<file path="config.mk">
export PLATFORM = asap7
export DESIGN_NAME = uart_tx
export DESIGN_NICKNAME = d
export VERILOG_FILES = /design/src/rtl/uart_tx.sv
export SDC_FILE = /design/constraint.sdc
export NUM_CORES = 1
export LEC_CHECK = 0
export BUFFER_PORTS_ARGS = -buffer_cell BUFx4_ASAP7_75t_R
export CORE_AREA = 1.5 1.5 11.8 12
export CORNER = WC
export CTS_CLUSTER_DIAMETER = 15
export DETAILED_ROUTE_END_ITERATION = 7
export DIE_AREA = 0 0 13.3 13.5
export PLACE_DENSITY = 0.62
export SLEW_MARGIN = 20
export SYNTH_ARGS = -nofsm -noshare
export SYNTH_HDL_FRONTEND = slang
export SYNTH_SLANG_ARGS = --single-unit
</file>
<file path="constraint.sdc">
# times in ps, capacitances in fF
create_clock -name clk -period 500 [get_ports clk]
set_input_delay 100 -clock clk [delete_from_list [all_inputs] [get_ports clk]]
set_output_delay 100 -clock clk [all_outputs]
set_load 5 [all_outputs]
</file>
<file path="src/rtl/uart_tx.sv">
// ============================================================================
// Module   : uart_tx
// Brief    : Byte FIFO plus 8N1 serial transmitter; define UART_TX_PARITY_EN
//            for 8E1 frames with an even parity bit.
// Revision : 1.0 - initial release
// ============================================================================
`default_nettype none

module uart_tx #(
  parameter int CLK_FREQ_HZ = 100_000_000,
  parameter int BAUD_RATE   = 115_200,
  parameter int FIFO_DEPTH  = 4
) (
  input  logic                          clk,
  input  logic                          reset,
  input  logic [7:0]                    tx_data,
  input  logic                          tx_valid,
  output logic                          tx_ready,
  output logic                          io_tx,
  output logic                          tx_busy,
  output logic [$clog2(FIFO_DEPTH):0]   fifo_count
);

  localparam int c_CLKS_PER_BIT = CLK_FREQ_HZ / BAUD_RATE;
  localparam int c_CNT_W        = $clog2(c_CLKS_PER_BIT);
  localparam int c_PTR_W        = $clog2(FIFO_DEPTH);
  localparam int c_COUNT_W      = c_PTR_W + 1;
  localparam logic [c_CNT_W-1:0]   c_BAUD_LAST = c_CNT_W'(c_CLKS_PER_BIT - 1);
  localparam logic [c_COUNT_W-1:0] c_FULL      = c_COUNT_W'(FIFO_DEPTH);

  typedef enum logic [2:0] {
    ST_IDLE   = 3'd0,
    ST_START  = 3'd1,
    ST_DATA   = 3'd2,
`ifdef UART_TX_PARITY_EN
    ST_PARITY = 3'd3,
`endif
    ST_STOP   = 3'd4
  } state_t;

  logic [7:0]           r_mem [FIFO_DEPTH];
  logic [c_PTR_W-1:0]   r_wr_ptr;
  logic [c_PTR_W-1:0]   r_rd_ptr;
  logic [c_COUNT_W-1:0] r_count;
  state_t               r_state;
  state_t               w_state_next;
  logic [7:0]           r_shift;
  logic [2:0]           r_bit_idx;
  logic [c_CNT_W-1:0]   r_baud_cnt;
  logic                 r_tx;
`ifdef UART_TX_PARITY_EN
  logic                 r_parity;
`endif

  logic w_ready;
  logic w_push;
  logic w_pop;
  logic w_tx_next;
  logic w_shift_adv;
  logic w_baud_last;
  logic w_fifo_nonempty;

  assign w_ready         = (r_count != c_FULL);
  assign w_push          = tx_valid && w_ready;
  assign w_baud_last     = (r_baud_cnt == c_BAUD_LAST);
  assign w_fifo_nonempty = (r_count != '0);

  assign tx_ready   = w_ready;
  assign io_tx      = r_tx;
  assign tx_busy    = (r_state != ST_IDLE) || w_fifo_nonempty;
  assign fifo_count = r_count;

  // Next-state logic also computes the next line level so io_tx is a flop
  // that changes on the same edge as the state.
  always_comb begin
    w_state_next = r_state;
    w_pop        = 1'b0;
    w_tx_next    = r_tx;
    w_shift_adv  = 1'b0;
    case (r_state)
      ST_IDLE: begin
        w_tx_next = 1'b1;
        if (w_fifo_nonempty) begin
          w_pop        = 1'b1;
          w_state_next = ST_START;
          w_tx_next    = 1'b0;
        end
      end
      ST_START: begin
        if (w_baud_last) begin
          w_state_next = ST_DATA;
          w_tx_next    = r_shift[0];
        end
      end
      ST_DATA: begin
        if (w_baud_last) begin
          if (r_bit_idx == 3'd7) begin
`ifdef UART_TX_PARITY_EN
            w_state_next = ST_PARITY;
            w_tx_next    = r_parity;
`else
            w_state_next = ST_STOP;
            w_tx_next    = 1'b1;
`endif
          end else begin
            w_shift_adv = 1'b1;
            w_tx_next   = r_shift[1];
          end
        end
      end
`ifdef UART_TX_PARITY_EN
      ST_PARITY: begin
        if (w_baud_last) begin
          w_state_next = ST_STOP;
          w_tx_next    = 1'b1;
        end
      end
`endif
      ST_STOP: begin
        if (w_baud_last) begin
          if (w_fifo_nonempty) begin
            w_pop        = 1'b1;
            w_state_next = ST_START;
            w_tx_next    = 1'b0;
          end else begin
            w_state_next = ST_IDLE;
            w_tx_next    = 1'b1;
          end
        end
      end
      default: begin
        w_state_next = ST_IDLE;
        w_tx_next    = 1'b1;
      end
    endcase
  end

  always_ff @(posedge clk) begin
    if (w_push) begin
      r_mem[r_wr_ptr] <= tx_data;
    end
  end

  always_ff @(posedge clk) begin
    if (reset) begin
      r_state    <= ST_IDLE;
      r_wr_ptr   <= '0;
      r_rd_ptr   <= '0;
      r_count    <= '0;
      r_shift    <= '0;
      r_bit_idx  <= '0;
      r_baud_cnt <= '0;
      r_tx       <= 1'b1;
`ifdef UART_TX_PARITY_EN
      r_parity   <= 1'b0;
`endif
    end else begin
      r_state <= w_state_next;
      r_tx    <= w_tx_next;

      if (w_push) begin
        r_wr_ptr <= r_wr_ptr + c_PTR_W'(1);
      end

      if (w_pop) begin
        r_rd_ptr   <= r_rd_ptr + c_PTR_W'(1);
        r_shift    <= r_mem[r_rd_ptr];
        r_bit_idx  <= '0;
        r_baud_cnt <= '0;
`ifdef UART_TX_PARITY_EN
        r_parity   <= ^r_mem[r_rd_ptr];
`endif
      end else if (r_state != ST_IDLE) begin
        r_baud_cnt <= w_baud_last ? '0 : r_baud_cnt + c_CNT_W'(1);
      end

      if (w_shift_adv) begin
        r_shift   <= {1'b0, r_shift[7:1]};
        r_bit_idx <= r_bit_idx + 3'd1;
      end

      // Push and pop together leave the occupancy unchanged.
      case ({w_push, w_pop})
        2'b10:   r_count <= r_count + c_COUNT_W'(1);
        2'b01:   r_count <= r_count - c_COUNT_W'(1);
        default: r_count <= r_count;
      endcase
    end
  end

endmodule

`default_nettype wire

</file>
==> out/metrics.yaml, run 1 <==
path_delay_family: "flip-flops"
skew_ps: 9.88
ys.flop_type: "DFFHQNx1"
setup_viol: 0
die_h_um: 13.5
start_util: 0.443
path_class: "reg2out"
drt_iter0_drc: 34
grt_pass1_vias: 2707
cts_buffers: 9
fmax_ghz: 2.09
design_area_um2: 51.9
synth_area_leaders: "DFFHQNx1 41%, NOR2x1 9.8%, AO21x1 7.9%, NAND2x1 6.4%, OA211x2 4.5%"
critPathCaptureType: "output port"
ios: 17
hp-class: "in2reg"
dp_hpwl_um: 513
synth_top_cell_area_share: 0.413
clk_pin_slew_worst_paths_ps: 56
synth.most_common_cell: "DFFHQNx1"
place_area_um2: 49.5
core_area_um2: 105
area_growth_pct: 11.4
clkSinkCount: 66
grt_first_pass_wirelength_um: 1230
path_max_fanout: 7
tightestPinTransition_ps: 212
synth_largest_area_cell: "DFFHQNx1"
maxSlewViolCount: 0
yosysWarnings: 1
remaining_drc_errors: 0
grtUsageTotal: 0.0517
rows: 38
ys_types: 30
rsz0062_at_grt: "false"
worstPathArrival_ps: 379
via_per_inst: 6.07
grt_max_degree: 33
wl_per_cell_um: 1.56
synth.cells.most_frequent: "66 x DFFHQNx1, 52 x NOR2x1, 42 x AO21x1"
postRouteAntennaNets: 0
finalCritPeriodShare: 0.957
portBuffers: 16
n_antenna_cell: 0
fillerInstances: 569
htree_levels: 3
synth_cells: 363
cp-start-kind: "register"
die-area_um2: 180
synth-seq-cells: 66
die_w_um: 13.3
firstDrtPassIters: 2
ir_drop_mv: 3.32
insertion_delay_ps: 95
cp_slowest_cell: "DFFHQNx1"
path_cells: "INVx1, OR4x1, BUFx4"
max_cap_viol_count: 0
drive_above_1_share: 0.301
powerDensity_mw_per_mm2: 10100
slew_headroom: 0.336
clock_path_buffers: 2
leakagePower_uw: 0.604
grt_overflow_total: 0
tns_ps: 0
wirelength_um: 725
cp.required_ps: 400
fin_nets: 395
finalWeightedCongestion: 0.502
seq_area_frac_synth: 0.413
synthArstFlopShare: 0
status: "finished, final reports clean"
cts_root_buffer: "BUFx2"
synth.avg_cell_area_um2: 0.128
period_needed_ps: 479
cts_tree: "done"
syn_area_um2: 46.6
hold_buffers: 0
cp_num_buf_inv: 2
num_vias: 2824
finalHoldViolations: 0
syn_nets: 374
slowest_delay_ps: 118
placed cells by master, fill, tap and decap left out, types with 14 or more instances in the layout:
cell type | synthesis | routed
OA211x2 | 18 | 18
BUFx4 | 0 | 16
INVx1 | 31 | 31
NOR2x1 | 52 | 52
DFFHQNx1 | 66 | 65
OA21x2 | 14 | 14
AO21x1 | 42 | 42
BUFx2 | 10 | 21
AND3x1 | 18 | 18
NAND2x1 | 34 | 34
layer usage:
metal  global-route usage  wire (um)
M2                  0.117        328
M3                  0.101        341
M4                 0.0195         40
M5                 0.0148         15
M6                      0          0
M7                      0          0
through the flow:
step | util | total power [uW] | std cells | setup WS (ps) | hold WS [ps]
6_report | 0.493 | 525 | 465 | 21.5 | 34.4
5_1_grt | 0.493 | 545 | 465 | 1.17 | 25.3
4_1_cts | 0.491 | 527 | 461 | 12.7 | 31.1
3_5_place_dp | 0.470 | 425 | 444 | 54.8 | 87.1
3_3_place_gp | 0.470 | 425 | 444 | 55.4 | 86.3
2_1_floorplan | - | 404 | 363 | 52.0 | 82.5
cells by family (layout without fill, tap and decap cells):
logic type	after synthesis	count (layout)	synth area share
simple gates	146	146	0.280
compound gates	90	90	0.213
flops	66	66	0.413
buf+inv	54	80	0.0698
xor+xnor	7	7	0.0241
final cells by class:
| type | count | area, um^2 | area share |
|---|---|---|---|
| sequential | 66 | 19.3 | 0.371 |
| inverter | 33 | 1.47 | 0.0283 |
| multi-input combinational | 243 | 24.1 | 0.464 |
| clock inverter | 3 | 0.262 | 0.00505 |
| timing repair buffer | 31 | 2.77 | 0.0533 |
| tap | 76 | 2.22 | 0.0427 |
| clock buffer | 13 | 1.85 | 0.0356 |
path summary, 6_finish.rpt:
path | depth (start not counted) | endpoint | startpoint | slack, ps
max | 3 | tx_busy | r_state[1]$_SDFFE_PP0P_ | 21
min | 2 | r_state[1]$_SDFFE_PP0P_ | reset | 34
max reg2reg | 6 | r_shift[6]$_SDFFE_PP0P_ | r_baud_cnt[0]$_SDFFE_PP0P_ | 46
min reg2reg | 1 | r_bit_idx[2]$_SDFFE_PP0P_ | r_bit_idx[2]$_SDFFE_PP0P_ | 87
flip-flops by register name, indices dropped and copies added, names as in the netlist, named ones only:
name / flops
r_mem: 32
r_baud_cnt: 10
r_shift: 8
fifo_count: 3
r_bit_idx: 3
r_state: 3
r_rd_ptr: 2
r_wr_ptr: 2
io_tx: 1
power by group:
group	internal, uW	leakage (uW)	switching (uW)
Clock	57.5	0.0387	46.8
Sequential	189	0.188	34.5
Combinational	109	0.377	87.5
repair_timing:
| action | CTS | global route |
|---|---|---|
| endpoints found under the setup margin | 1 | 1 |
| setup buffers | 1 | 4 |
| endpoints found under the hold margin | 0 | 0 |
| gates resized for setup | 0 | 1 |
No activity file was read; power rests on OpenSTA's default activity.
==> run 2, diff against run 1 <==
- CORE_AREA: 1.5 1.5 11.8 12 -> 2 2 12.3 12.5
- DIE_AREA: 0 0 13.3 13.5 -> 0 0 14.3 14.5
- SLEW_MARGIN: 20 -> not set
- clock period: 500 -> 611 ps (I/O delays scaled with it)
==> run 2 against run 1 <==
  * Wire length shrank 0.28%
  * Cell count shrank 3.4%
  * Largest cell class unchanged
  * Critical path depth is the same
  * Clock-buffer cell count grew 2
  * Critical endpoint unchanged
==> out/metrics.yaml, run 2 (synthesis results as in run 1) <==
firstDrtPassIters: 3  # +1
cp-start-kind: "register"
core_area_um2: 105  # -0.53%
critPathCaptureType: "output port"
largest_register: "r_mem"
grt_first_pass_wirelength_um: 1200  # -2.7%
n_antenna_cell: 0  # unchanged
hp-class: "in2reg"
grt_max_degree: 33  # unchanged
max_cap_viol_count: 0  # unchanged
finalCritPeriodShare: 0.830
setup_viol: 0  # unchanged
fmax_ghz: 1.97
powerDensity_mw_per_mm2: 7850  # -22%
clk_pin_slew_worst_paths_ps: 46  # -10 ps
cp.required_ps: 489  # +89 ps
via_per_inst: 6.31  # +3.9%
rows: 38  # unchanged
fin_nets: 380  # -3.8%
m4_length_um: 38  # -5.0%
wirelength_um: 723  # -0.28%
drive_above_1_share: 0.271  # -0.0300
dr_wl_m3_um: 353  # +3.5%
tightestPinTransition_ps: 240  # +27.5 ps
finalPower_uw: 391  # -26%
htree_levels: 3  # unchanged
cts_tree: "done"
finalWeightedCongestion: 0.524  # +4.2%
tns_ps: 0  # unchanged
fin_ws_ps: 104  # +82.2 ps
skew_ps: 8.26  # -1.62 ps
cts_setup_buffers: 0  # -1
m2_length_um: 315  # -4.0%
grt_pass1_vias: 2611  # -3.5%
slew_headroom: 0.250  # -0.0859
clkSinkCount: 66  # unchanged
num_vias: 2832  # +0.28%
worstPathArrival_ps: 385  # +7 ps
path_class: "reg2out"
period_needed_ps: 507
cts-resized-gates: 0  # unchanged
ios: 17  # unchanged
grt_overflow_total: 0  # unchanged
hold_buffers: 0  # unchanged
pre_cts_ws_ps: 146  # +91.3 ps
ir_drop_mv: 2.85  # -14%
largest_reg_flops: 32  # unchanged
wl_per_cell_um: 1.61  # +3.3%
status: "finished, final reports clean"
leakagePower_uw: 0.556  # -8.1%
start_util: 0.445  # +0.00234
path_max_fanout: 9  # +2
postRouteAntennaNets: 0  # unchanged
drt_iter0_drc: 74  # +120%
finalHoldViolations: 0  # unchanged
final_common_cell: "DFFHQNx1"
area_growth_pct: 6.82
die_h_um: 14.5  # +7.4%
remaining_drc_errors: 0  # unchanged
clock_path_buffers: 2  # unchanged
maxSlewViolCount: 0  # unchanged
rsz0062_at_grt: "false"
grtUsageTotal: 0.0441  # -0.00765
cts_buffers: 9  # unchanged
insertion_delay_ps: 94  # -2 ps
portBuffers: 16  # unchanged
die-area_um2: 207  # +15%
dp_hpwl_um: 512  # -0.31%
die_w_um: 14.3  # +7.5%
top_regs: "r_mem (32), r_baud_cnt (10), r_shift (8)"
most-common-layout-cells: "65 x DFFHQNx1, 52 x NOR2x1, 42 x AO21x1, 34 x NAND2x1, 31 x INVx1"
cts_root_buffer: "BUFx2"
## run 2: final cells by class
type	instances	area, um^2
fill	568	54.9
multi-input combinational	243	24.1
sequential	66	19.3
tap	76	2.22
timing repair buffer	16	1.63
inverter	33	1.47
clock buffer	15	1.09
## run 2: power by group
part | internal (uW) | switching [uW]
sequential | 155 | 30.0
clock | 18.9 | 31.7
combinational | 85.9 | 68.9
## run 2: path summary, 6_finish.rpt
check | startpoint | depth (start not counted) | slack (ps) | end
max | r_state[0]$_SDFFE_PP0P_ | 3 | 104 | tx_busy
min | reset | 2 | 59 | r_bit_idx[2]$_SDFFE_PP0P_
max reg2reg | r_state[1]$_SDFFE_PP0P_ | 6 | 139 | r_shift[3]$_SDFFE_PP0P_
min reg2reg | r_bit_idx[2]$_SDFFE_PP0P_ | 1 | 85 | r_bit_idx[2]$_SDFFE_PP0P_
## run 2: worst max-delay path, cell delays in order, from the launching register on
cell	delay [ps]
DFFHQNx1	128
INVx1	41
OR4x1	68
BUFx4	55
## run 2: per-layer routing
metal,track usage,vias to the layer above,part of all wire
M7,0,-,0
M6,0,0,0
M5,0.0140,0,0.022
M4,0.0192,16,0.053
M3,0.0862,78,0.49
M2,0.0953,1515,0.44
M1,-,1223,-
## run 2: stage by stage
step           cell area [um^2]  utilization  hold WS (ps)  instances
4_1_cts                    49.8        0.475          55.7        449
5_1_grt                    49.8        0.475          52.1        449
3_5_place_dp               48.7        0.465          86.2        434
2_1_floorplan              46.6            -          82.5        363
6_report                   49.8        0.475          59.0        449
3_3_place_gp               48.7        0.465          86.3        434
==> run 3, diff against run 2 <==
- ABC_AREA: not set -> 1
- CORE_AREA: 2 2 12.3 12.5 -> 2 2 12.6 12.8
- DIE_AREA: 0 0 14.3 14.5 -> 0 0 14.6 14.8
- PLACE_DENSITY: 0.62 -> 0.61
- clock period: 611 -> 530 ps (I/O delays scaled with it)
==> run 3 against run 2 <==
  * Synthesized cell count is 6.1% higher
  * Cell count is 8.0% higher
  * Largest power group is now combinational cells
  * Synthesized area is 4.5% higher
  * Largest cell class unchanged
  * Core utilization is 0.41 points higher
  * Critical endpoint unchanged
  * First-iteration DRC count is 36% lower
  * Combinational power is 72% higher
  * Die area is 4.2% higher
  * Flip-flop and latch count stayed put
==> out/metrics.yaml, run 3 <==
worstPathArrival_ps: 400  # +15 ps
path_max_fanout: 4  # -5
finalPower_uw: 584  # +49%
synth.most_common_cell: "DFFHQNx1"
m4_length_um: 38  # unchanged
ios: 17  # unchanged
seq_area_frac_synth: 0.395  # -0.0179
cp_num_buf_inv: 2  # unchanged
grtUsageTotal: 0.0456  # +0.00158
rsz0062_at_grt: "false"
wl_per_cell_um: 1.54  # -4.2%
n_antenna_cell: 0  # unchanged
grt_overflow_total: 0  # unchanged
top_regs: "r_mem (32), r_baud_cnt (10), r_shift (8)"
place_area_um2: 51.0  # +4.8%
yosysWarnings: 1  # unchanged
via_per_inst: 6.12  # -3.0%
grt_max_degree: 21  # -36%
power_frac_seq: 0.383  # -0.090
synth_comb_area_leader: "simple AND/OR/NAND/NOR gates"
ys_types: 27  # -10%
syn_nets: 396  # +5.9%
dp_hpwl_um: 545  # +6.5%
internal_power_uw: 371  # +43%
finalWeightedCongestion: 0.534  # +2.0%
synth_cells: 385  # +6.1%
skew_ps: 10.2  # +1.90 ps
largest_reg_flops: 32  # unchanged
die-area_um2: 216  # +4.2%
maxSlewViolCount: 0  # unchanged
cts_root_buffer: "BUFx2"
leakagePower_uw: 0.601  # +8.1%
die_h_um: 14.8  # +2.1%
hp-class: "in2reg"
final_common_cell: "DFFHQNx1"
synth-seq-cells: 66  # unchanged
synthArstFlopShare: 0  # unchanged
cts_tree: "done"
design_area_um2: 53.2  # +6.8%
ys.flop_type: "DFFHQNx1"
remaining_drc_errors: 0  # unchanged
firstDrtPassIters: 4  # +1
clkSinkCount: 66  # unchanged
die_w_um: 14.6  # +2.1%
fillerInstances: 578  # +1.8%
insertion_delay_ps: 96  # +2 ps
htree_levels: 3  # unchanged
grt_first_pass_wirelength_um: 1290  # +8.0%
cts_buffers: 9  # unchanged
cp.required_ps: 424  # -65 ps
drt_iter0_drc: 47  # -36%
synth-simple-area-share: 0.294  # +0.0133
cp-start-kind: "register"
cp_slowest_cell: "DFFHQNx1"
path_class: "reg2out"
slew_headroom: 0.277  # +0.0266
finalCritPeriodShare: 0.954
postRouteAntennaNets: 0  # unchanged
path_delay_family: "simple AND/OR/NAND/NOR gates"
status: "finished, final reports clean"
rows: 39  # +2.6%
setup_viol: 0  # unchanged
ff_latch_area_um2: 19.2  # about the same
fmax_ghz: 1.98
p_sw_uw: 212  # +63%
core_area_um2: 111  # +5.9%
multi_input_area_um2: 25.2  # +4.5%
drive_above_1_share: 0.263  # -0.00788
hold_depth: 2  # unchanged
synthXorXnorAreaFrac: 0  # -0.0241
powerDensity_mw_per_mm2: 11000  # +40%
path_depth: 5  # +2
tns_ps: 0  # unchanged
most-common-layout-cells: "66 x DFFHQNx1, 62 x NAND2x1, 42 x INVx1, 36 x AO21x1, 33 x OA21x2"
num_vias: 2967  # +4.8%
dr_wl_m3_um: 364  # +3.1%
wirelength_um: 748  # +3.5%
period_needed_ps: 506
power_frac_comb: 0.456  # +0.059
largest_register: "r_mem"
max_cap_viol_count: 0  # unchanged
synth_largest_area_cell: "DFFHQNx1"
switching_share: 0.364  # +0.0297
start_util: 0.439  # -0.00569
slowest_delay_ps: 98  # -30 ps
path_cells: "NAND2x1, NOR2x1, INVx2, OR3x1, BUFx4"
portBuffers: 16  # unchanged
synth.cells.most_frequent: "66 x DFFHQNx1, 62 x NAND2x1, 42 x INVx1"
area_growth_pct: 9.13
finalHoldViolations: 0  # unchanged
tightestPinTransition_ps: 231  # -8.51 ps
synthAdderAreaFrac: 0  # unchanged
ir_drop_mv: 4.05  # +42%
cts-resized-gates: 0  # unchanged
syn_area_um2: 48.7  # +4.5%
grt_pass1_vias: 2891  # +11%
clock_path_buffers: 2  # unchanged
synth_compound_area_frac: 0.224  # +0.0108
synth_area_leaders: "DFFHQNx1 39%, NAND2x1 11%, OA21x2 6.9%, AO21x1 6.5%, NOR2x1 4.5%"
critPathCaptureType: "output port"
m2_length_um: 325  # +3.2%
synth.avg_cell_area_um2: 0.127  # -1.4%
finalCoreUtilization: 0.480  # +0.00406
clk_pin_slew_worst_paths_ps: 55  # +9 ps
rr_worst_depth: 7  # +1
synth_top_cell_area_share: 0.395  # -0.0179
fin_nets: 413  # +8.7%
clkPwrFrac: 0.160  # +0.030
[run 3: changes by cell type in the layout (fill, tap and decap cells not counted), moves of 6 or more]
| cell | change |
|---|---|
| OA31x2 | -7 |
| INVx1 | +11 |
| OAI21x1 | +10 |
| AO21x1 | -6 |
| AOI21x1 | +11 |
| NAND2x2 | +7 |
| OA21x2 | +19 |
| NAND2x1 | +28 |
| AOI22x1 | +6 |
| NOR2x1 | -27 |
| OA211x2 | -18 |
[run 3: worst paths after layout]
check	startpoint	slack, ps	to
max	r_state[1]$_SDFFE_PP0P_	24	tx_busy
min reg2reg	r_shift[4]$_SDFFE_PP0P_	96	r_shift[3]$_SDFFE_PP0P_
max reg2reg	r_baud_cnt[2]$_SDFFE_PP0P_	71	r_baud_cnt[5]$_SDFFE_PP0P_
min	reset	44	r_shift[0]$_SDFFE_PP0P_
[run 3: area by class of cell]
class	instances	share of cell area
Clock buffer	15	0.0365
Tap cell	78	0.0428
Inverter	48	0.0414
Multi-Input combinational cell	253	0.474
Sequential cell	66	0.362
Timing Repair Buffer	24	0.0420
Clock inverter	1	0.00137
[run 3: cells by family after synthesis]
logic type             count (synthesis)
and+or+nand+nor                      148
buffers and inverters                 66
AOI/OAI and AO/OA                    105
DFF                                   66
[run 3: per-layer routing]
metal  vias up  track usage  part of all wire
M7           -            0                 0
M6           0            0                 0
M5           0       0.0150             0.025
M4          18       0.0181             0.051
M3          70       0.0899              0.49
M2        1601       0.0995              0.43
M1        1278            -                 -
[run 3: power by group through the flow]
stage	sequential, uW	combinational, uW	clock, uW
CTS	224	267	95.6
floorplan	226	243	0
global placement	230	266	0
detailed placement	230	266	0
global route	227	283	99.3
finish	224	266	93.7
[run 3: metrics by stage]
step	hold slack, ps	worst slack (ps)	instances
2_1_floorplan	93.7	115	385
3_3_place_gp	96.1	86.9	467
3_5_place_dp	95.8	82.7	467
4_1_cts	38.4	8.03	483
5_1_grt	33.0	0.997	485
6_report	44.3	24.2	485
[run 3: what timing repair did]
| item | CTS | global route |
|---|---|---|
| hold buffers | 0 | 0 |
| setup endpoints to repair | 0 | 1 |
| setup buffers | 0 | 2 |
